Note: the PDK is modified. The flow below ran on ASAP7 with modified .lib files, in which the cells' delays, pin capacitances and power were randomly rescaled. The results are therefore not those of the original ASAP7. The other PDK files (.lef, .gds, wire RC) are unchanged.

===== src/rtl/dmem_access_unit.sv =====
// dmem_access_unit: MEM-stage load/store responder in front of a
// synchronous-read block RAM. It issues byte-enabled writes and
// sign/zero-extended reads, and holds the pipeline while an access is
// in flight. Misaligned or unsupported requests are flagged on
// Access_err and never reach the RAM.
module dmem_access_unit #(
  parameter int ADDR_WIDTH   = 10,
  parameter int READ_LATENCY = 1    // 1..4
) (
  input  logic                  clk,
  input  logic                  rst,
  input  logic                  Mem_r,
  input  logic                  Mem_w,
  input  logic [2:0]            Funct3,
  input  logic [31:0]           Addr,
  input  logic [31:0]           Wdata,
  output logic [31:0]           Rdata,
  output logic                  Rdata_valid,
  output logic                  Mem_stall,
  output logic                  Access_err,
  output logic                  mem_en,
  output logic [3:0]            mem_we,
  output logic [ADDR_WIDTH-1:0] mem_addr,
  output logic [31:0]           mem_wdata,
  input  logic [31:0]           mem_rdata
);

  localparam logic [2:0] S_IDLE  = 3'd0;
  localparam logic [2:0] S_WRITE = 3'd1;
  localparam logic [2:0] S_READ  = 3'd2;
  localparam logic [2:0] S_WAIT  = 3'd3;
  localparam logic [2:0] S_DONE  = 3'd4;
  localparam logic [2:0] S_ERR   = 3'd5;

  localparam logic [2:0] F3_B  = 3'b000;
  localparam logic [2:0] F3_H  = 3'b001;
  localparam logic [2:0] F3_W  = 3'b010;
  localparam logic [2:0] F3_BU = 3'b100;
  localparam logic [2:0] F3_HU = 3'b101;

  // Two bits cover a wait of up to 4 cycles (counter starts at LAT-1).
  localparam int         CW       = 2;
  localparam logic [CW-1:0] CNT_INIT = CW'(READ_LATENCY - 1);

  // Load context captured at acceptance; the extension happens several
  // cycles later and must not depend on what upstream drives by then.
  typedef struct packed {
    logic [2:0] funct3;
    logic [1:0] off;
  } ld_ctx_t;

  logic [2:0]    state, nxt_state;
  logic [CW-1:0] cnt;
  ld_ctx_t       ld_ctx;

  logic          is_store, is_load;
  logic          st_ok, ld_ok, aligned;
  logic          go_write, go_read, go_err;
  logic [3:0]    st_we;
  logic [31:0]   st_wdata;
  logic [31:0]   ld_ext;
  logic [7:0]    ld_byte;
  logic [15:0]   ld_half;
  logic [1:0]    off;

  // Upper address bits lie outside the attached RAM and are ignored.
  logic          unused_addr_hi;
  assign unused_addr_hi = ^Addr[31:ADDR_WIDTH+2];

  assign off = Addr[1:0];

  // Request decode: store wins over load when both are raised.
  always_comb begin
    is_store = Mem_w;
    is_load  = Mem_r & ~Mem_w;
    st_ok    = (Funct3 == F3_B) || (Funct3 == F3_H) || (Funct3 == F3_W);
    ld_ok    = st_ok || (Funct3 == F3_BU) || (Funct3 == F3_HU);
    case (Funct3[1:0])
      2'b10:   aligned = (off == 2'b00);
      2'b01:   aligned = ~off[0];
      2'b00:   aligned = 1'b1;
      default: aligned = 1'b0;
    endcase
    go_write = is_store & st_ok & aligned;
    go_read  = is_load  & ld_ok & aligned;
    go_err   = (Mem_r | Mem_w) & ~go_write & ~go_read;
  end

  // Store lane placement: replicate the narrow datum, steer byte enables.
  always_comb begin
    st_we    = 4'b1111;
    st_wdata = Wdata;
    case (Funct3)
      F3_B: begin
        st_we    = 4'b0001 << off;
        st_wdata = {4{Wdata[7:0]}};
      end
      F3_H: begin
        st_we    = 4'b0011 << off;
        st_wdata = {2{Wdata[15:0]}};
      end
      default: begin
        st_we    = 4'b1111;
        st_wdata = Wdata;
      end
    endcase
  end

  // Load lane selection and sign/zero extension of the returning word.
  always_comb begin
    ld_byte = mem_rdata[7:0];
    case (ld_ctx.off)
      2'd0:    ld_byte = mem_rdata[7:0];
      2'd1:    ld_byte = mem_rdata[15:8];
      2'd2:    ld_byte = mem_rdata[23:16];
      default: ld_byte = mem_rdata[31:24];
    endcase
    ld_half = ld_ctx.off[1] ? mem_rdata[31:16] : mem_rdata[15:0];
    case (ld_ctx.funct3)
      F3_B:    ld_ext = {{24{ld_byte[7]}}, ld_byte};
      F3_BU:   ld_ext = {24'd0, ld_byte};
      F3_H:    ld_ext = {{16{ld_half[15]}}, ld_half};
      F3_HU:   ld_ext = {16'd0, ld_half};
      default: ld_ext = mem_rdata;
    endcase
  end

  // Next-state logic.
  always_comb begin
    nxt_state = S_IDLE;
    case (state)
      S_IDLE: begin
        if (go_write)      nxt_state = S_WRITE;
        else if (go_read)  nxt_state = S_READ;
        else if (go_err)   nxt_state = S_ERR;
        else               nxt_state = S_IDLE;
      end
      S_WRITE: nxt_state = S_IDLE;
      S_READ:  nxt_state = S_WAIT;
      S_WAIT:  nxt_state = (cnt == '0) ? S_DONE : S_WAIT;
      S_DONE:  nxt_state = S_IDLE;
      S_ERR:   nxt_state = S_IDLE;
      default: nxt_state = S_IDLE;
    endcase
  end

  // Stall covers acceptance in IDLE plus the whole read round trip; a
  // store or error releases the pipeline as soon as it is accepted.
  always_comb begin
    case (state)
      S_IDLE:         Mem_stall = Mem_r | Mem_w;
      S_READ, S_WAIT: Mem_stall = 1'b1;
      default:        Mem_stall = 1'b0;
    endcase
  end

  // State, wait counter and registered outputs. The RAM port and the
  // pulses are loaded on the edge that enters WRITE/READ/DONE/ERR so they
  // are high exactly for that one state, and default back to 0.
  always_ff @(posedge clk) begin
    if (rst) begin
      state       <= S_IDLE;
      cnt         <= '0;
      ld_ctx      <= '0;
      Rdata       <= '0;
      Rdata_valid <= 1'b0;
      Access_err  <= 1'b0;
      mem_en      <= 1'b0;
      mem_we      <= '0;
      mem_addr    <= '0;
      mem_wdata   <= '0;
    end else begin
      state       <= nxt_state;
      Rdata_valid <= 1'b0;
      Access_err  <= 1'b0;
      mem_en      <= 1'b0;
      mem_we      <= '0;
      mem_addr    <= '0;
      mem_wdata   <= '0;
      case (state)
        S_IDLE: begin
          if (go_write) begin
            mem_en    <= 1'b1;
            mem_we    <= st_we;
            mem_addr  <= Addr[ADDR_WIDTH+1:2];
            mem_wdata <= st_wdata;
          end else if (go_read) begin
            mem_en    <= 1'b1;
            mem_addr  <= Addr[ADDR_WIDTH+1:2];
            ld_ctx    <= '{funct3: Funct3, off: off};
          end else if (go_err) begin
            Access_err <= 1'b1;
          end
        end
        S_READ: cnt <= CNT_INIT;
        S_WAIT: begin
          if (cnt == '0) begin
            Rdata       <= ld_ext;
            Rdata_valid <= 1'b1;
          end else begin
            cnt <= cnt - 1'b1;
          end
        end
        default: ;
      endcase
    end
  end

endmodule


===== config.mk =====
export PLATFORM = asap7
export DESIGN_NAME = dmem_access_unit
export DESIGN_NICKNAME = d
export VERILOG_FILES = /design/src/rtl/dmem_access_unit.sv
export SDC_FILE = /design/constraint.sdc
export NUM_CORES = 1
export LEC_CHECK = 0
export BUFFER_PORTS_ARGS = -buffer_cell BUFx2_ASAP7_75t_R
export CAP_MARGIN = 20
export CELL_PAD_IN_SITES_DETAIL_PLACEMENT = 1
export CELL_PAD_IN_SITES_GLOBAL_PLACEMENT = 2
export CORE_MARGIN = 1
export CORE_UTILIZATION = 30
export CORNER = TC
export DETAILED_ROUTE_END_ITERATION = 16
export PLACE_DENSITY_LB_ADDON = 0.3
export SETUP_SLACK_MARGIN = 50.0
export SYNTH_ARGS = -nofsm -noshare
export SYNTH_HDL_FRONTEND = slang
export SYNTH_SLANG_ARGS = --single-unit
export TC_NLDM_LIB_FILES = /design/modified/asap7sc7p5t_AO_RVT_TT_nldm_211120.lib /design/modified/asap7sc7p5t_INVBUF_RVT_TT_nldm_220122.lib /design/modified/asap7sc7p5t_OA_RVT_TT_nldm_211120.lib /design/modified/asap7sc7p5t_SIMPLE_RVT_TT_nldm_211120.lib /design/modified/asap7sc7p5t_SEQ_RVT_TT_nldm_220123.lib

===== constraint.sdc =====
# times in ps, capacitances in fF
create_clock -name clk -period 560 [get_ports clk]
set_clock_uncertainty 15 [all_clocks]
set_input_delay 168 -clock clk [delete_from_list [all_inputs] [get_ports clk]]
set_output_delay 168 -clock clk [all_outputs]
set_load 1 [all_outputs]

===== asap7_excerpts/config.mk =====
# Some lines of asap7/config.mk
# A value set with ?= is a default, which the design's own settings replace.
export DONT_USE_CELLS          = *x1p*_ASAP7* *xp*_ASAP7*
export DONT_USE_CELLS          += SDF* ICG*
export MIN_ROUTING_LAYER       ?= M2
export MIN_CLK_ROUTING_LAYER   ?= M4
export MAX_ROUTING_LAYER       ?= M7

===== asap7_excerpts/tech.lef =====
# Some lines of asap7/lef/asap7_tech_1x_201209.lef
LAYER M1
  TYPE ROUTING ;
  DIRECTION VERTICAL ;
  PITCH 0.036 ;
  WIDTH 0.018 ;
END M1
LAYER M2
  TYPE ROUTING ;
  DIRECTION HORIZONTAL ;
  WIDTH 0.018 ;
  PITCH 0.045 0.036 ;
END M2
LAYER M3
  TYPE ROUTING ;
  DIRECTION VERTICAL ;
  PITCH 0.036 ;
  WIDTH 0.018 ;
END M3
LAYER M4
  TYPE ROUTING ;
  DIRECTION HORIZONTAL ;
  PITCH 0.048 ;
  WIDTH 0.024 ;
END M4
LAYER M5
  TYPE ROUTING ;
  DIRECTION VERTICAL ;
  PITCH 0.048 ;
  WIDTH 0.024 ;
END M5
LAYER M6
  TYPE ROUTING ;
  DIRECTION HORIZONTAL ;
  PITCH 0.064 ;
  WIDTH 0.032 ;
END M6
LAYER M7
  TYPE ROUTING ;
  DIRECTION VERTICAL ;
  PITCH 0.064 ;
  WIDTH 0.032 ;
  TYPE ROUTING ;
  DIRECTION VERTICAL ;
END M7
# Some lines of asap7/lef/asap7sc7p5t_28_R_1x_220121a.lef
SITE asap7sc7p5t
  CLASS CORE ;
  SIZE 0.054 BY 0.270 ;
END asap7sc7p5t

===== asap7_excerpts/setRC.tcl =====
# Some lines of asap7/setRC.tcl
# Resistance in kohm and capacitance in fF, per um of wire. Final timing uses extracted values instead.
set_layer_rc -layer M2 -resistance 4.62311E-02 -capacitance 1.84542E-01
set_layer_rc -layer M3 -resistance 3.63251E-02 -capacitance 1.53955E-01
set_layer_rc -layer M4 -resistance 2.03083E-02 -capacitance 1.89434E-01
set_layer_rc -layer M5 -resistance 1.93005E-02 -capacitance 1.71593E-01
set_layer_rc -layer M6 -resistance 1.18619E-02 -capacitance 1.76146E-01
set_layer_rc -layer M7 -resistance 1.25311E-02 -capacitance 1.47030E-01
set_wire_rc -signal -resistance 3.23151E-02 -capacitance 1.73323E-01
set_wire_rc -clock -resistance 5.13971E-02 -capacitance 1.44549E-01

===== asap7_excerpts/modified/cells.lib =====
/* modified .lib: these are not the original PDK's values */
/* Excerpt of the modified library that the flow read. It holds, for a selection of cell families,
   the type with the most instances after synthesis of the first run. Some cells of the worst setup
   path after synthesis of the first run are included. Some of that path's arcs have their delay
   table, with only the index points near the path's slews and loads. Of an arc's conditions, only
   those that set its delay on the path are kept. The other tables are samples, cut to their first
   index points. All files have the units and conditions of the first. Other cells, attributes and
   tables are omitted. */
/* /design/modified/asap7sc7p5t_AO_RVT_TT_nldm_211120.lib (modified) */
library (asap7sc7p5t_AO_RVT_TT_nldm_211120) {
  delay_model : table_lookup;
  capacitive_load_unit (1,ff);
  leakage_power_unit : "1pW";
  time_unit : "1ps";
  voltage_unit : "1V";
  input_threshold_pct_fall : 50;
  input_threshold_pct_rise : 50;
  nom_voltage : 0.7;
  output_threshold_pct_fall : 50;
  output_threshold_pct_rise : 50;
  slew_lower_threshold_pct_fall : 10;
  slew_lower_threshold_pct_rise : 10;
  slew_upper_threshold_pct_fall : 90;
  slew_upper_threshold_pct_rise : 90;
  lu_table_template (delay_template_7x7_x1) {
    variable_1 : input_net_transition;
    variable_2 : total_output_net_capacitance;
  }
  cell (AO21x1_ASAP7_75t_R) {
    area : 0.08748;
    leakage_power () {
      value : 66.7332;
    }
    pin (Y) {
      direction : output;
      function : "(A1 * A2) + (B)";
      max_capacitance : 46.08;
    }
    pin (A1) {
      direction : input;
      capacitance : 0.44482;
      rise_capacitance : 0.44482;
      fall_capacitance : 0.437983;
    }
    pin (A2) {
      direction : input;
      capacitance : 0.456016;
      rise_capacitance : 0.456016;
      fall_capacitance : 0.455688;
    }
    pin (B) {
      direction : input;
      capacitance : 0.45659;
      rise_capacitance : 0.451608;
      fall_capacitance : 0.45659;
    }
  }
  cell (AO21x2_ASAP7_75t_R) {
    area : 0.10206;
    pin (Y) {
      direction : output;
      function : "(A1 * A2) + (B)";
      max_capacitance : 92.16;
      timing () {
        related_pin : "A2";
        timing_sense : positive_unate;
        timing_type : combinational;
        cell_fall (delay_template_7x7_x1) {
          index_1 ("20, 40, 80");
          index_2 ("1.44, 2.88");
          values ( \
            "36.4034, 40.9002", \
            "44.1364, 48.6174", \
            "55.3774, 60.176" \
          );
        }
      }
    }
    pin (A1) {
      direction : input;
      capacitance : 0.445071;
      rise_capacitance : 0.445071;
      fall_capacitance : 0.439013;
    }
    pin (A2) {
      direction : input;
      capacitance : 0.45744;
      rise_capacitance : 0.45744;
      fall_capacitance : 0.457118;
    }
    pin (B) {
      direction : input;
      capacitance : 0.457957;
      rise_capacitance : 0.452165;
      fall_capacitance : 0.457957;
    }
  }
}
/* /design/modified/asap7sc7p5t_INVBUF_RVT_TT_nldm_220122.lib (modified) */
library (asap7sc7p5t_INVBUF_RVT_TT_nldm_211120) {
  lu_table_template (delay_template_7x7_x1) {
    variable_1 : input_net_transition;
    variable_2 : total_output_net_capacitance;
  }
  power_lut_template (power_template_7x7_x1) {
    variable_1 : input_transition_time;
    variable_2 : total_output_net_capacitance;
  }
  cell (BUFx2_ASAP7_75t_R) {
    area : 0.0729;
    leakage_power () {
      value : 79.1271;
    }
    pin (Y) {
      direction : output;
      function : "A";
      max_capacitance : 92.16;
    }
    pin (A) {
      direction : input;
      capacitance : 0.646478;
      rise_capacitance : 0.646478;
      fall_capacitance : 0.646418;
    }
  }
  cell (BUFx6f_ASAP7_75t_R) {
    area : 0.1458;
    pin (Y) {
      direction : output;
      function : "A";
      max_capacitance : 184.32;
      timing () {
        related_pin : "A";
        timing_sense : positive_unate;
        timing_type : combinational;
        cell_fall (delay_template_7x7_x1) {
          index_1 ("10, 20");
          index_2 ("5.76, 11.52");
          values ( \
            "24.5215, 29.1554", \
            "28.879, 33.5134" \
          );
        }
      }
    }
    pin (A) {
      direction : input;
      capacitance : 1.45547;
      rise_capacitance : 1.45404;
      fall_capacitance : 1.45547;
    }
  }
  cell (INVx1_ASAP7_75t_R) {
    area : 0.04374;
    leakage_power () {
      value : 43.485;
    }
    pin (Y) {
      direction : output;
      function : "!A";
      max_capacitance : 46.08;
      timing () {
        related_pin : "A";
        timing_sense : negative_unate;
        timing_type : combinational;
        cell_rise (delay_template_7x7_x1) {
          index_1 ("5, 10, 20");
          index_2 ("0.72, 1.44");
          values ( \
            "10.3607, 14.7619", \
            "13.049, 17.4239", \
            "17.3898, 22.9029" \
          );
        }
      }
      internal_power () {
        related_pin : "A";
        rise_power (power_template_7x7_x1) {
          index_1 ("5, 10, 20");
          index_2 ("0.72, 1.44");
          values ( \
            "0.237073, 0.243276", \
            "0.226662, 0.232514", \
            "0.223012, 0.226711" \
          );
        }
      }
    }
    pin (A) {
      direction : input;
      capacitance : 0.595131;
      rise_capacitance : 0.595131;
      fall_capacitance : 0.594861;
    }
  }
}
/* /design/modified/asap7sc7p5t_OA_RVT_TT_nldm_211120.lib (modified) */
library (asap7sc7p5t_OA_RVT_TT_nldm_211120) {
  lu_table_template (delay_template_7x7_x1) {
    variable_1 : input_net_transition;
    variable_2 : total_output_net_capacitance;
  }
  power_lut_template (power_template_7x7_x1) {
    variable_1 : input_transition_time;
    variable_2 : total_output_net_capacitance;
  }
  cell (OA211x2_ASAP7_75t_R) {
    area : 0.11664;
    leakage_power () {
      value : 69.7162;
    }
    pin (Y) {
      direction : output;
      function : "(A1 * B * C) + (A2 * B * C)";
      max_capacitance : 92.16;
      timing () {
        related_pin : "B";
        timing_sense : positive_unate;
        timing_type : combinational;
        when : "(A1 * !A2 * C)";
        cell_rise (delay_template_7x7_x1) {
          index_1 ("20, 40, 80, 160");
          index_2 ("1.44, 2.88, 5.76");
          values ( \
            "43.0775, 48.9149, 58.6659", \
            "49.738, 55.4678, 65.2744", \
            "59.1162, 65.1365, 75.0836", \
            "72.2464, 78.538, 88.6842" \
          );
        }
      }
      internal_power () {
        related_pin : "C";
        when : "(!A1 * A2 * B)";
        rise_power (power_template_7x7_x1) {
          index_1 ("5, 10, 20");
          index_2 ("1.44, 2.88");
          values ( \
            "0.348481, 0.359928", \
            "0.344831, 0.356536", \
            "0.342232, 0.353039" \
          );
        }
      }
    }
    pin (A1) {
      direction : input;
      capacitance : 0.502735;
      rise_capacitance : 0.497617;
      fall_capacitance : 0.502735;
    }
    pin (A2) {
      direction : input;
      capacitance : 0.532415;
      rise_capacitance : 0.532151;
      fall_capacitance : 0.532415;
    }
    pin (B) {
      direction : input;
      capacitance : 0.405626;
      rise_capacitance : 0.405626;
      fall_capacitance : 0.399175;
    }
    pin (C) {
      direction : input;
      capacitance : 0.416588;
      rise_capacitance : 0.416588;
      fall_capacitance : 0.407732;
    }
  }
}
/* /design/modified/asap7sc7p5t_SIMPLE_RVT_TT_nldm_211120.lib (modified) */
library (asap7sc7p5t_SIMPLE_RVT_TT_nldm_211120) {
  lu_table_template (delay_template_7x7_x1) {
    variable_1 : input_net_transition;
    variable_2 : total_output_net_capacitance;
  }
  cell (AND2x2_ASAP7_75t_R) {
    area : 0.08748;
    leakage_power () {
      value : 116.833;
    }
    pin (Y) {
      direction : output;
      function : "(A * B)";
      max_capacitance : 92.16;
      timing () {
        related_pin : "A";
        timing_sense : positive_unate;
        timing_type : combinational;
        cell_rise (delay_template_7x7_x1) {
          index_1 ("5, 10");
          index_2 ("1.44, 2.88");
          values ( \
            "19.033, 22.5426", \
            "20.2194, 23.7184" \
          );
        }
      }
    }
    pin (A) {
      direction : input;
      capacitance : 0.507492;
      rise_capacitance : 0.507492;
      fall_capacitance : 0.493608;
    }
    pin (B) {
      direction : input;
      capacitance : 0.552638;
      rise_capacitance : 0.552326;
      fall_capacitance : 0.552638;
    }
  }
  cell (NAND2x1_ASAP7_75t_R) {
    area : 0.08748;
    leakage_power () {
      value : 52.9166;
    }
    pin (Y) {
      direction : output;
      function : "(!A) + (!B)";
      max_capacitance : 46.08;
      timing () {
        related_pin : "B";
        timing_sense : negative_unate;
        timing_type : combinational;
        cell_rise (delay_template_7x7_x1) {
          index_1 ("10, 20");
          index_2 ("0.72, 1.44, 2.88");
          values ( \
            "18.4948, 23.9669, 34.657", \
            "24.2213, 30.5394, 41.2257" \
          );
        }
      }
    }
    pin (A) {
      direction : input;
      capacitance : 1.00008;
      rise_capacitance : 1.00008;
      fall_capacitance : 0.963511;
    }
    pin (B) {
      direction : input;
      capacitance : 1.00023;
      rise_capacitance : 0.998731;
      fall_capacitance : 1.00023;
    }
  }
  cell (NOR2x1_ASAP7_75t_R) {
    area : 0.08748;
    leakage_power () {
      value : 44.3139;
    }
    pin (Y) {
      direction : output;
      function : "(!A * !B)";
      max_capacitance : 46.08;
      timing () {
        related_pin : "A";
        timing_sense : negative_unate;
        timing_type : combinational;
        cell_rise (delay_template_7x7_x1) {
          index_1 ("5, 10");
          index_2 ("0.72, 1.44, 2.88");
          values ( \
            "9.68598, 12.614, 18.3823", \
            "11.2552, 14.2064, 20.0046" \
          );
        }
      }
    }
    pin (A) {
      direction : input;
      capacitance : 0.851156;
      rise_capacitance : 0.819182;
      fall_capacitance : 0.851156;
    }
    pin (B) {
      direction : input;
      capacitance : 0.864603;
      rise_capacitance : 0.864603;
      fall_capacitance : 0.862503;
    }
  }
  cell (OR3x1_ASAP7_75t_R) {
    area : 0.08748;
    leakage_power () {
      value : 50.3811;
    }
    pin (Y) {
      direction : output;
      function : "(A) + (B) + (C)";
      max_capacitance : 46.08;
      timing () {
        related_pin : "C";
        timing_sense : positive_unate;
        timing_type : combinational;
        cell_fall (delay_template_7x7_x1) {
          index_1 ("5, 10");
          index_2 ("1.44, 2.88");
          values ( \
            "50.1418, 59.5889", \
            "51.9466, 61.4074" \
          );
        }
      }
    }
    pin (A) {
      direction : input;
      capacitance : 0.656575;
      rise_capacitance : 0.656575;
      fall_capacitance : 0.654247;
    }
    pin (B) {
      direction : input;
      capacitance : 0.613899;
      rise_capacitance : 0.601335;
      fall_capacitance : 0.613899;
    }
    pin (C) {
      direction : input;
      capacitance : 0.614216;
      rise_capacitance : 0.60048;
      fall_capacitance : 0.614216;
    }
  }
  cell (OR4x1_ASAP7_75t_R) {
    area : 0.10206;
    pin (Y) {
      direction : output;
      function : "(A) + (B) + (C) + (D)";
      max_capacitance : 46.08;
      timing () {
        related_pin : "D";
        timing_sense : positive_unate;
        timing_type : combinational;
        cell_fall (delay_template_7x7_x1) {
          index_1 ("20, 40");
          index_2 ("0.72, 1.44");
          values ( \
            "62.8829, 69.3687", \
            "68.3083, 74.7752" \
          );
        }
      }
    }
    pin (A) {
      direction : input;
      capacitance : 0.661754;
      rise_capacitance : 0.661754;
      fall_capacitance : 0.657673;
    }
    pin (B) {
      direction : input;
      capacitance : 0.612559;
      rise_capacitance : 0.600592;
      fall_capacitance : 0.612559;
    }
    pin (C) {
      direction : input;
      capacitance : 0.608032;
      rise_capacitance : 0.596102;
      fall_capacitance : 0.608032;
    }
    pin (D) {
      direction : input;
      capacitance : 0.629628;
      rise_capacitance : 0.615819;
      fall_capacitance : 0.629628;
    }
  }
}
/* /design/modified/asap7sc7p5t_SEQ_RVT_TT_nldm_220123.lib (modified) */
library (asap7sc7p5t_SEQ_RVT_TT_nldm_220123) {
  lu_table_template (delay_template_7x7) {
    variable_1 : input_net_transition;
    variable_2 : total_output_net_capacitance;
  }
  power_lut_template (passive_power_template_7x1) {
    variable_1 : input_transition_time;
  }
  cell (DFFHQNx1_ASAP7_75t_R) {
    area : 0.2916;
    leakage_power () {
      value : 174.6;
    }
    pin (QN) {
      direction : output;
      function : "IQN";
      max_capacitance : 46.08;
      timing () {
        related_pin : "CLK";
        timing_sense : non_unate;
        timing_type : rising_edge;
        cell_rise (delay_template_7x7) {
          index_1 ("5, 10, 20");
          index_2 ("0.72, 1.44");
          values ( \
            "60.9513, 67.2861", \
            "63.1947, 69.5366", \
            "67.4305, 73.7742" \
          );
        }
      }
    }
    pin (CLK) {
      direction : input;
      capacitance : 0.436757;
      rise_capacitance : 0.43651;
      fall_capacitance : 0.436757;
      internal_power () {
        when : "(!D * !QN)";
        fall_power (passive_power_template_7x1) {
          index_1 ("5, 10, 20");
          values ( \
            "0.591052, 0.587517, 0.581441" \
          );
        }
      }
    }
    pin (D) {
      direction : input;
      capacitance : 0.514116;
      rise_capacitance : 0.514116;
      fall_capacitance : 0.51125;
    }
    ff (IQN,IQNN) {
      clocked_on : "CLK";
      next_state : "!D";
    }
  }
}

(results with the modified .lib)
Cells and area after synthesis of the first run, for the excerpt's cell types
Instances and area: INVx1 (count 111, area 4.855 um^2); DFFHQNx1 (count 91, area 26.536 um^2); AND2x2 (count 49, area 4.287 um^2); OA211x2 (count 40, area 4.666 um^2); AO21x1 (count 33, area 2.887 um^2); BUFx2 (count 24, area 1.750 um^2); NAND2x1 (count 19, area 1.662 um^2); NOR2x1 (count 14, area 1.225 um^2); OR3x1 (count 7, area 0.612 um^2); BUFx6f (count 2, area 0.292 um^2); AO21x2 (count 2, area 0.204 um^2); OR4x1 (count 2, area 0.204 um^2); other types (17) (count 101, area 13.253 um^2); total (count 495, area 62.432 um^2).

Worst setup path after synthesis of the first run, arc by arc
No wires, ideal clock.

Path kind: in2reg. Arrival at the input port: 168.0 ps.

Arc by arc: OR3x1 (arc C to Y, transitions fall to fall, slew at the input 0.0 ps, output load 2.01 fF, cell delay 52.1 ps); OR4x1 (arc D to Y, transitions fall to fall, slew at the input 32.7 ps, output load 1.06 fF, cell delay 69.4 ps); AO21x2 (arc A2 to Y, transitions fall to fall, slew at the input 26.3 ps, output load 2.46 fF, cell delay 42.0 ps); BUFx6f (arc A to Y, transitions fall to fall, slew at the input 19.6 ps, output load 7.95 fF, cell delay 30.5 ps); NAND2x1 (arc B to Y, transitions fall to rise, slew at the input 17.0 ps, output load 0.41 fF, cell delay 19.9 ps); OA211x2 (arc B to Y, transitions rise to rise, slew at the input 42.3 ps, output load 0.51 fF, cell delay 46.6 ps).

Arrival: 428.3 ps. Required time: 517.9 ps. Slack: 89.5 ps.

(results with the modified .lib)
==> results.ini, run 1 <==
[timing]
period_share_pct = 84.96
post-route-min-period_ps = 475.8
setup_viol = 0
slew_headroom_pct = 41.83
max_freq_ghz = 2.102
tightestPinTransition_ps = 186.1
fin_setup_tns_ps = 0
hold_viol = 0
slew_violations = 0
rsz0062_at_grt = no

[clock_tree]
cts_resized = 0
cts_buffers = 9
cts_root_buffer = BUFx4
hold_buffers = 0
cts.sinks = 91
htreeDepth = 3
cts_setup_buffers = 0
clock_path_buffers = 2
cts_tree = done
clkTransAtPathRegs_ps = 33
clock_latency_ps = 83

[synthesis]
yosysWarnings = 1
synth_compound_area_share_pct = 30.10
syn_inst = 495
synth_xor_area_share_pct = 0
synth_top_area_cell = DFFHQNx1
synth_top_area_share_pct = 42.50
synth_adder_area_share_pct = 0
synth_area_per_cell_um2 = 0.1261
synth_comb_area_leader = compound AO/OA/AOI/OAI gates
ys_seq_area_share_pct = 42.50
synth.most_common_cell = INVx1
synthArstFlopShare_pct = 0
synth_area_leaders = DFFHQNx1 (43%), INVx1 (7.8%), OA211x2 (7.5%)
synth_common_cells = INVx1 (111), DFFHQNx1 (91), AND2x2 (49)
syn-num-nets = 598
synthSimpleGateAreaFrac_pct = 15.95
synth.distinct_cells = 29
ys_ff_latch = 91
synthFlopType = DFFHQNx1
synth_area_um2 = 62.43

[routing]
ant_nets = 0
drt_pass1_iterations = 4
wl_mm = 1.622
via_count = 4851
drt_iter0_drc = 113
drc = 0
wl_per_cell_um = 2.129
viasPerCell = 6.366

[worst_setup_path]
r2r_cells = 6
arrival_ps = 293
cp.required_ps = 377
r2r_slack_ps = 129
path_class = in -> out
cp-end-kind = primary output
crit_path_max_fanout = 5
start_kind = input port

[floorplanning]
coreArea_um2 = 205.5
die_y_um = 16.43
die_area_um2 = 269.8
start_util_pct = 30.37
fp.dieW_um = 16.43
rows = 53
pin_count = 185

[worst_hold_path]
whs_path_depth = 1
hp-class = reg -> reg

[pwr]
power_density_mw_per_mm2 = 5433
seq_power_share_pct = 49.2
peakVddDrop_mv = 1.239
clockPowerShare_pct = 31.3
p_int_w = 0.0003214
combPwrFrac_pct = 19.6
p_switching_w = 0.0001023
p_sw_share_pct = 24.14
leakagePower_nw = 46.83

[global_routing]
grt_overflow_total = 0
grt_pass1_vias = 4929
track_usage_pct = 7.379
grt_pass1_wl_mm = 2.490
grt_max_degree = 43

[outcome]
outcome = finished, final reports clean

[placed_design]
io_buffers = 164
globalplace.congestion = 0.5457
placed_cells = 747
dp_hpwl_mm = 1.280

[job]
maxCapViolCount = 0

[finish]
instances_no_fill = 762
final_layout_size_suffix_gt1_share_pct = 45.88
area_growth_pct = 24.92
n_antenna_cell = 0
finalNetCount = 755

==> cells in the final DEF, fill, tap and decap left out, drive strengths merged <==
master   instances
AND2            49
AND3            14
AND4             3
AO21            35
AO211            1
AO22            13
AO221            5
AO32             4
AOI21           16
AOI211           1
AOI221          19
BUF            185
CKINVDC          1
DFFHQN          91
INV            115
NAND2           19
NOR2            14
NOR3             1
OA21            16
OA211           40
OAI21            3
OR2              2
OR3              7
OR4              2
==> layout make-up <==
class | instances | area [um2]
inverters | 112 | 4.928
flip-flops and latches | 91 | 26.54
clock inverters | 4 | 0.5832
repair buffers | 174 | 12.95
clock buffers | 11 | 1.152
multi-input cells | 264 | 28.75
well taps | 106 | 3.091
fillers | 1341 | 127.6
==> stage by stage <==
stage,worst slack (ps),util [%],area [um2],hold slack (ps),power (W)
global placement,34.45,37.10,76.25,66.50,0.0003003
floorplan,89.54,-,62.43,62.42,0.0002729
global route,79.61,37.94,77.99,70.31,0.0004370
detailed placement,30.01,37.10,76.25,65.22,0.0003010
CTS,83.51,37.94,77.99,66.34,0.0004285
finish,84.24,37.94,77.99,66.18,0.0004237
==> kinds of logic (layout without fill, tap and decap cells) <==
group                  Yosys count  in the layout
AOI/OAI and AO/OA              153            153
buffers and inverters          140            301
DFF                             91             91
and+or+nand+nor                111            111
==> critical path, cell delays in order <==
cell    delay (ps)
BUFx2           26
OA21x2          37
OA21x2          34
BUFx2           27
==> per-layer routing <==
| metal | share of wire [%] | GRT usage (%) | vias up | wire length, um |
|---|---|---|---|---|
| M7 | 0 | 0 | - | 0 |
| M6 | 0 | 0 | 0 | 0 |
| M5 | 10 | 4.750 | 0 | 170 |
| M4 | 6.2 | 2.141 | 133 | 100 |
| M3 | 42 | 13.47 | 256 | 689 |
| M2 | 41 | 16.17 | 2505 | 662 |
| M1 | - | - | 1957 | - |
==> flip-flops by register name, summed over array words and instances (netlist names) <==
| signal | cells |
|---|---|
| Rdata | 32 |
| Access_err | 1 |
| mem_we | 4 |
| Rdata_valid | 1 |
| state | 3 |
| mem_wdata | 32 |
| ld_ctx | 5 |
| mem_addr | 10 |
| cnt | 2 |
| mem_en | 1 |
==> worst paths after layout <==
kind	to	from
worst max register to register	Rdata[0]	state[0]
worst max-delay path	Mem_stall	Mem_w
worst min register to register	Rdata[21]	Rdata[21]
worst min-delay path	Rdata[21]	Rdata[21]
==> power groups by stage <==
| stage | combinational (W) | clock [W] | sequential, W |
|---|---|---|---|
| floorplan | 0.0000562 | 0 | 0.000217 |
| global placement | 0.0000828 | 0 | 0.000218 |
| detailed placement | 0.0000835 | 0 | 0.000218 |
| CTS | 0.0000837 | 0.000136 | 0.000209 |
| global route | 0.0000869 | 0.000141 | 0.000209 |
| finish | 0.0000829 | 0.000132 | 0.000208 |
No activity file was read; power rests on OpenSTA's default activity.
==> run 2: changes to the inputs <==
- CORE_UTILIZATION: 30 -> 27
- clock period: 560 -> 380 ps (I/O delays scaled with it)
(results with the modified .lib)
==> results.ini, run 2 (same netlist as run 1, synthesis figures left out) <==
[finish]
area_growth_pct = 40.54
n_antenna_cell = 0
final_cell_mix = BUFx3 (135), INVx1 (89), DFFHQNx1 (88), BUFx2 (79), OA211x2 (40)
top_regs = Rdata: 32 flops, mem_wdata: 32 flops, mem_addr: 10 flops
fin_util_pct = 38.24
final_common_cell = BUFx3
final_layout_size_suffix_gt1_share_pct = 54.34
finalNetCount = 812
nFillCells = 1430
stdcell_area_um2 = 87.74

[global_routing]
grtUsagem2_pct = 15.16
grt_max_degree = 23
grt_util_m4_pct = 2.152
grt_overflow_total = 0
gr-usage-m3_pct = 14.05
track_usage_pct = 7.049
grt_pass1_vias = 5180
top_usage_layer = M2
grt_pass1_wl_mm = 2.639

[worst_setup_path]
cp_slowest_cell = DFFHQNx1
cp-end-kind = primary output
worstPathCellList = OA21x2, OA21x2, BUFx3
crit_top_cell = OA21x2
cp_num_cells = 3
cp_num_buf_inv = 1
crit_path_max_fanout = 2
path_class = reg -> out
start_kind = flip-flop
arrival_ps = 260
r2r_slack_ps = 29
max_stage_delay_ps = 80
cp.required_ps = 251
r2r_cells = 7
cpLargestDelayFamily = flip-flops

[placed_design]
globalplace.congestion = 0.5299
placed_cell_area_um2 = 79.30
io_buffers = 164
dp_hpwl_mm = 1.322

[outcome]
violations = negative setup slack
outcome = complete, but fails checks

[timing]
whs_ps = 24.50
rsz0062_at_grt = yes
max_freq_ghz = 2.571
post-route-min-period_ps = 388.9
worst_slack_ps = -8.931
slew_violations = 0
tightestPinTransition_ps = 87.81
setup_viol = 1
hold_viol = 0
period_share_pct = 102.4
fin_setup_tns_ps = -8.931
slew_headroom_pct = 72.56

[routing]
wl_mm = 1.753
wl_m2_um = 698
drc = 0
drt_pass1_iterations = 4
drt_iter0_drc = 160
wl_per_cell_um = 2.122
wl_m4_um = 117
viasPerCell = 6.299
ant_nets = 0
via_count = 5203
dr_wl_m3_um = 840

[clock_tree]
clock_latency_ps = 84
htreeDepth = 3
cts_root_buffer = BUFx4
clkTransAtPathRegs_ps = 34
cts_buffers = 9
cts.sinks = 91
clock_path_buffers = 2
cts_tree = done
hold_buffers = 0

[worst_hold_path]
hp-class = in -> reg
whs_path_depth = 2

[floorplanning]
start_util_pct = 27.21
fp.dieW_um = 17.21
die_y_um = 17.21
coreArea_um2 = 229.4
pin_count = 185
rows = 56
die_area_um2 = 296.0

[pwr]
peakVddDrop_mv = 1.939
power_density_mw_per_mm2 = 7995
leakagePower_nw = 60.70
finalPower_w = 0.0007015

[job]
maxCapViolCount = 0

run 2: per-layer routing:
metal	part of all wire [%]	up-vias
M1	-	2074
M2	40	2745
M3	48	280
M4	6.7	104
M5	5.5	0
M6	0	0
M7	0	-
run 2: worst paths after layout:
kind,endpoint,from
worst max-delay path,Mem_stall,state[0]
worst min register to register,Rdata[4],Rdata[4]
worst min-delay path,mem_addr[3],Addr[5]
worst max register to register,Rdata[19],ld_ctx[0]
run 2: final cells by class:
cell class                      count  area (um2)  area share, %
Clock buffer                       10       1.356          1.545
Clock inverter                      6      0.7144         0.8142
Inverter                          112       5.263          5.999
Multi-Input combinational cell    266       30.60          34.88
Sequential cell                    91       26.58          30.29
Tap cell                          112       3.266          3.722
Timing Repair Buffer              229       19.96          22.75
run 2: timing repair:
| item | CTS | global route |
|---|---|---|
| endpoints found under the setup margin | 121 | 130 |
| hold endpoints to repair | 0 | 0 |
| setup buffers | 18 | 12 |
| cloned | 5 | 2 |
| pin swaps | 7 | 16 |
| gates resized for setup | 125 | 19 |
run 2: through the flow:
step,cells,setup slack (ps)
global route,826,-19.35
detailed placement,773,-73.57
CTS,812,-11.22
finish,826,-8.931
floorplan,495,-29.42
global placement,773,-70.52
run 2: power by group:
part,switching (W),internal (W),total [W]
registers,0.00000458,0.000302,0.000307
logic,0.0000590,0.000104,0.000163
clock network,0.000103,0.000129,0.000232
total,0.000166,0.000535,0.000701
==> run 3: changes to the inputs <==
- CELL_PAD_IN_SITES_DETAIL_PLACEMENT: 1 -> not set
- CELL_PAD_IN_SITES_GLOBAL_PLACEMENT: 2 -> not set
- CORE_UTILIZATION: 27 -> 47
- CTS_BUF_LIST: not set -> BUFx8_ASAP7_75t_R
- SETUP_SLACK_MARGIN: 50.0 -> 20.0
(results with the modified .lib)
==> results.ini, run 3 (same netlist as run 1, synthesis figures left out) <==
[routing]
drt_pass1_iterations = 4
wl_per_cell_um = 1.894
wl_mm = 1.445
viasPerCell = 6.543
drt_iter0_drc = 93
ant_nets = 0
drc = 0
via_count = 4992

[timing]
tightestPinTransition_ps = 83.58
rsz0062_at_grt = yes
slew_headroom_pct = 73.88
hold_viol = 0
worst_slack_ps = 10.10
setup_viol = 0
period_share_pct = 97.34
max_freq_ghz = 2.703
post-route-min-period_ps = 369.9
slew_violations = 0

[finish]
finalNetCount = 778
top_regs = Rdata: 32 flops, mem_wdata: 32 flops, mem_addr: 10 flops
area_growth_pct = 28.72
n_antenna_cell = 0
ff_latch_area_um2 = 26.55
nFillCells = 748
instances_no_fill = 763
final_layout_size_suffix_gt1_share_pct = 48.01
multiInputGateArea_um2 = 28.81
final_common_cell = BUFx2
final_cell_mix = BUFx2 (160), INVx1 (111), DFFHQNx1 (90), AND2x2 (49), OA211x2 (40)

[floorplanning]
fp.dieW_um = 13.53
rows = 42
pin_count = 185
coreArea_um2 = 129.8
die_area_um2 = 182.9
die_y_um = 13.53
start_util_pct = 48.09

[job]
maxCapViolCount = 0

[worst_setup_path]
path_class = reg -> out
crit_path_max_fanout = 2
r2r_slack_ps = 30
cp.required_ps = 251
cp-end-kind = primary output
arrival_ps = 241
start_kind = flip-flop

[clock_tree]
cts.sinks = 91
clock_latency_ps = 72
cts_root_buffer = BUFx8
htreeDepth = 3
clock_path_buffers = 2
cts_tree = done
hold_buffers = 0
clkTransAtPathRegs_ps = 21
cts_buffers = 9

[outcome]
outcome = finished, final reports clean

[pwr]
peakVddDrop_mv = 3.455
power_density_mw_per_mm2 = 8520
leakagePower_nw = 50.56

[worst_hold_path]
hp-class = in -> reg

[global_routing]
grt_pass1_wl_mm = 2.227
grt_max_degree = 32
track_usage_pct = 9.628
grt_overflow_total = 0
grt_pass1_vias = 4816

[placed_design]
io_buffers = 164
post-place-ws_ps = -66.20
globalplace.congestion = 0.5703
dp_hpwl_mm = 1.123
placed_cells = 744

run 3: per-layer routing:
metal	GRT usage, %	up-vias	routed length, um
M7	0	-	0
M6	0	0	0
M5	5.933	2	126
M4	4.085	130	169
M3	17.51	361	628
M2	20.23	2496	521
M1	-	2003	-
run 3: path summary, 6_finish.rpt:
path                            startpoint     endpoint  depth (start not counted)
worst max-delay path              state[0]    Mem_stall                          3
worst min-delay path               Addr[5]  mem_addr[3]                          2
worst min register to register    Rdata[5]     Rdata[5]                          1
worst max register to register   ld_ctx[1]     Rdata[6]                          5
run 3: what timing repair did:
action | in CTS | in global routing
gates resized for setup | 3 | 15
endpoints found under the setup margin | 3 | 36
pin swaps | 2 | 6
gates cloned | 0 | 2
setup buffers | 2 | 1
run 3: worst max-delay path, cell delays in order, from the launching register on:
cell and delay, ps:
DFFHQNx1 75, OA21x2 36, OA21x2 35, BUFx3 24
run 3: per-stage QoR:
step | TNS (ps) | area, um2 | power, W | hold WS [ps] | utilization (%)
floorplan | -144.3 | 62.61 | 0.0004029 | 62.42 | -
global placement | -623.4 | 77.41 | 0.0004503 | 66.15 | 59.62
detailed placement | -709.8 | 77.41 | 0.0004514 | 65.25 | 59.62
CTS | 0 | 79.58 | 0.0006836 | 43.45 | 61.30
global route | 0 | 80.37 | 0.0007007 | 41.69 | 61.90
finish | 0 | 80.37 | 0.0006847 | 44.58 | 61.90
run 3: power by group:
part / total, W / leakage [nW] / switching [W] / internal (W)
Sequential: 0.000307 / 15.2 / 0.00000421 / 0.000303
Combinational: 0.000136 / 33.7 / 0.0000513 / 0.0000852
Clock: 0.000241 / 1.62 / 0.0000963 / 0.000145
run 3: cell type report:
type	count	area share [%]
tap	84	3.048
clock buffer	9	1.959
inverter	112	6.168
clock inverter	6	0.5261
multi-input combinational	264	35.85
timing repair buffer	197	19.41
sequential	91	33.04
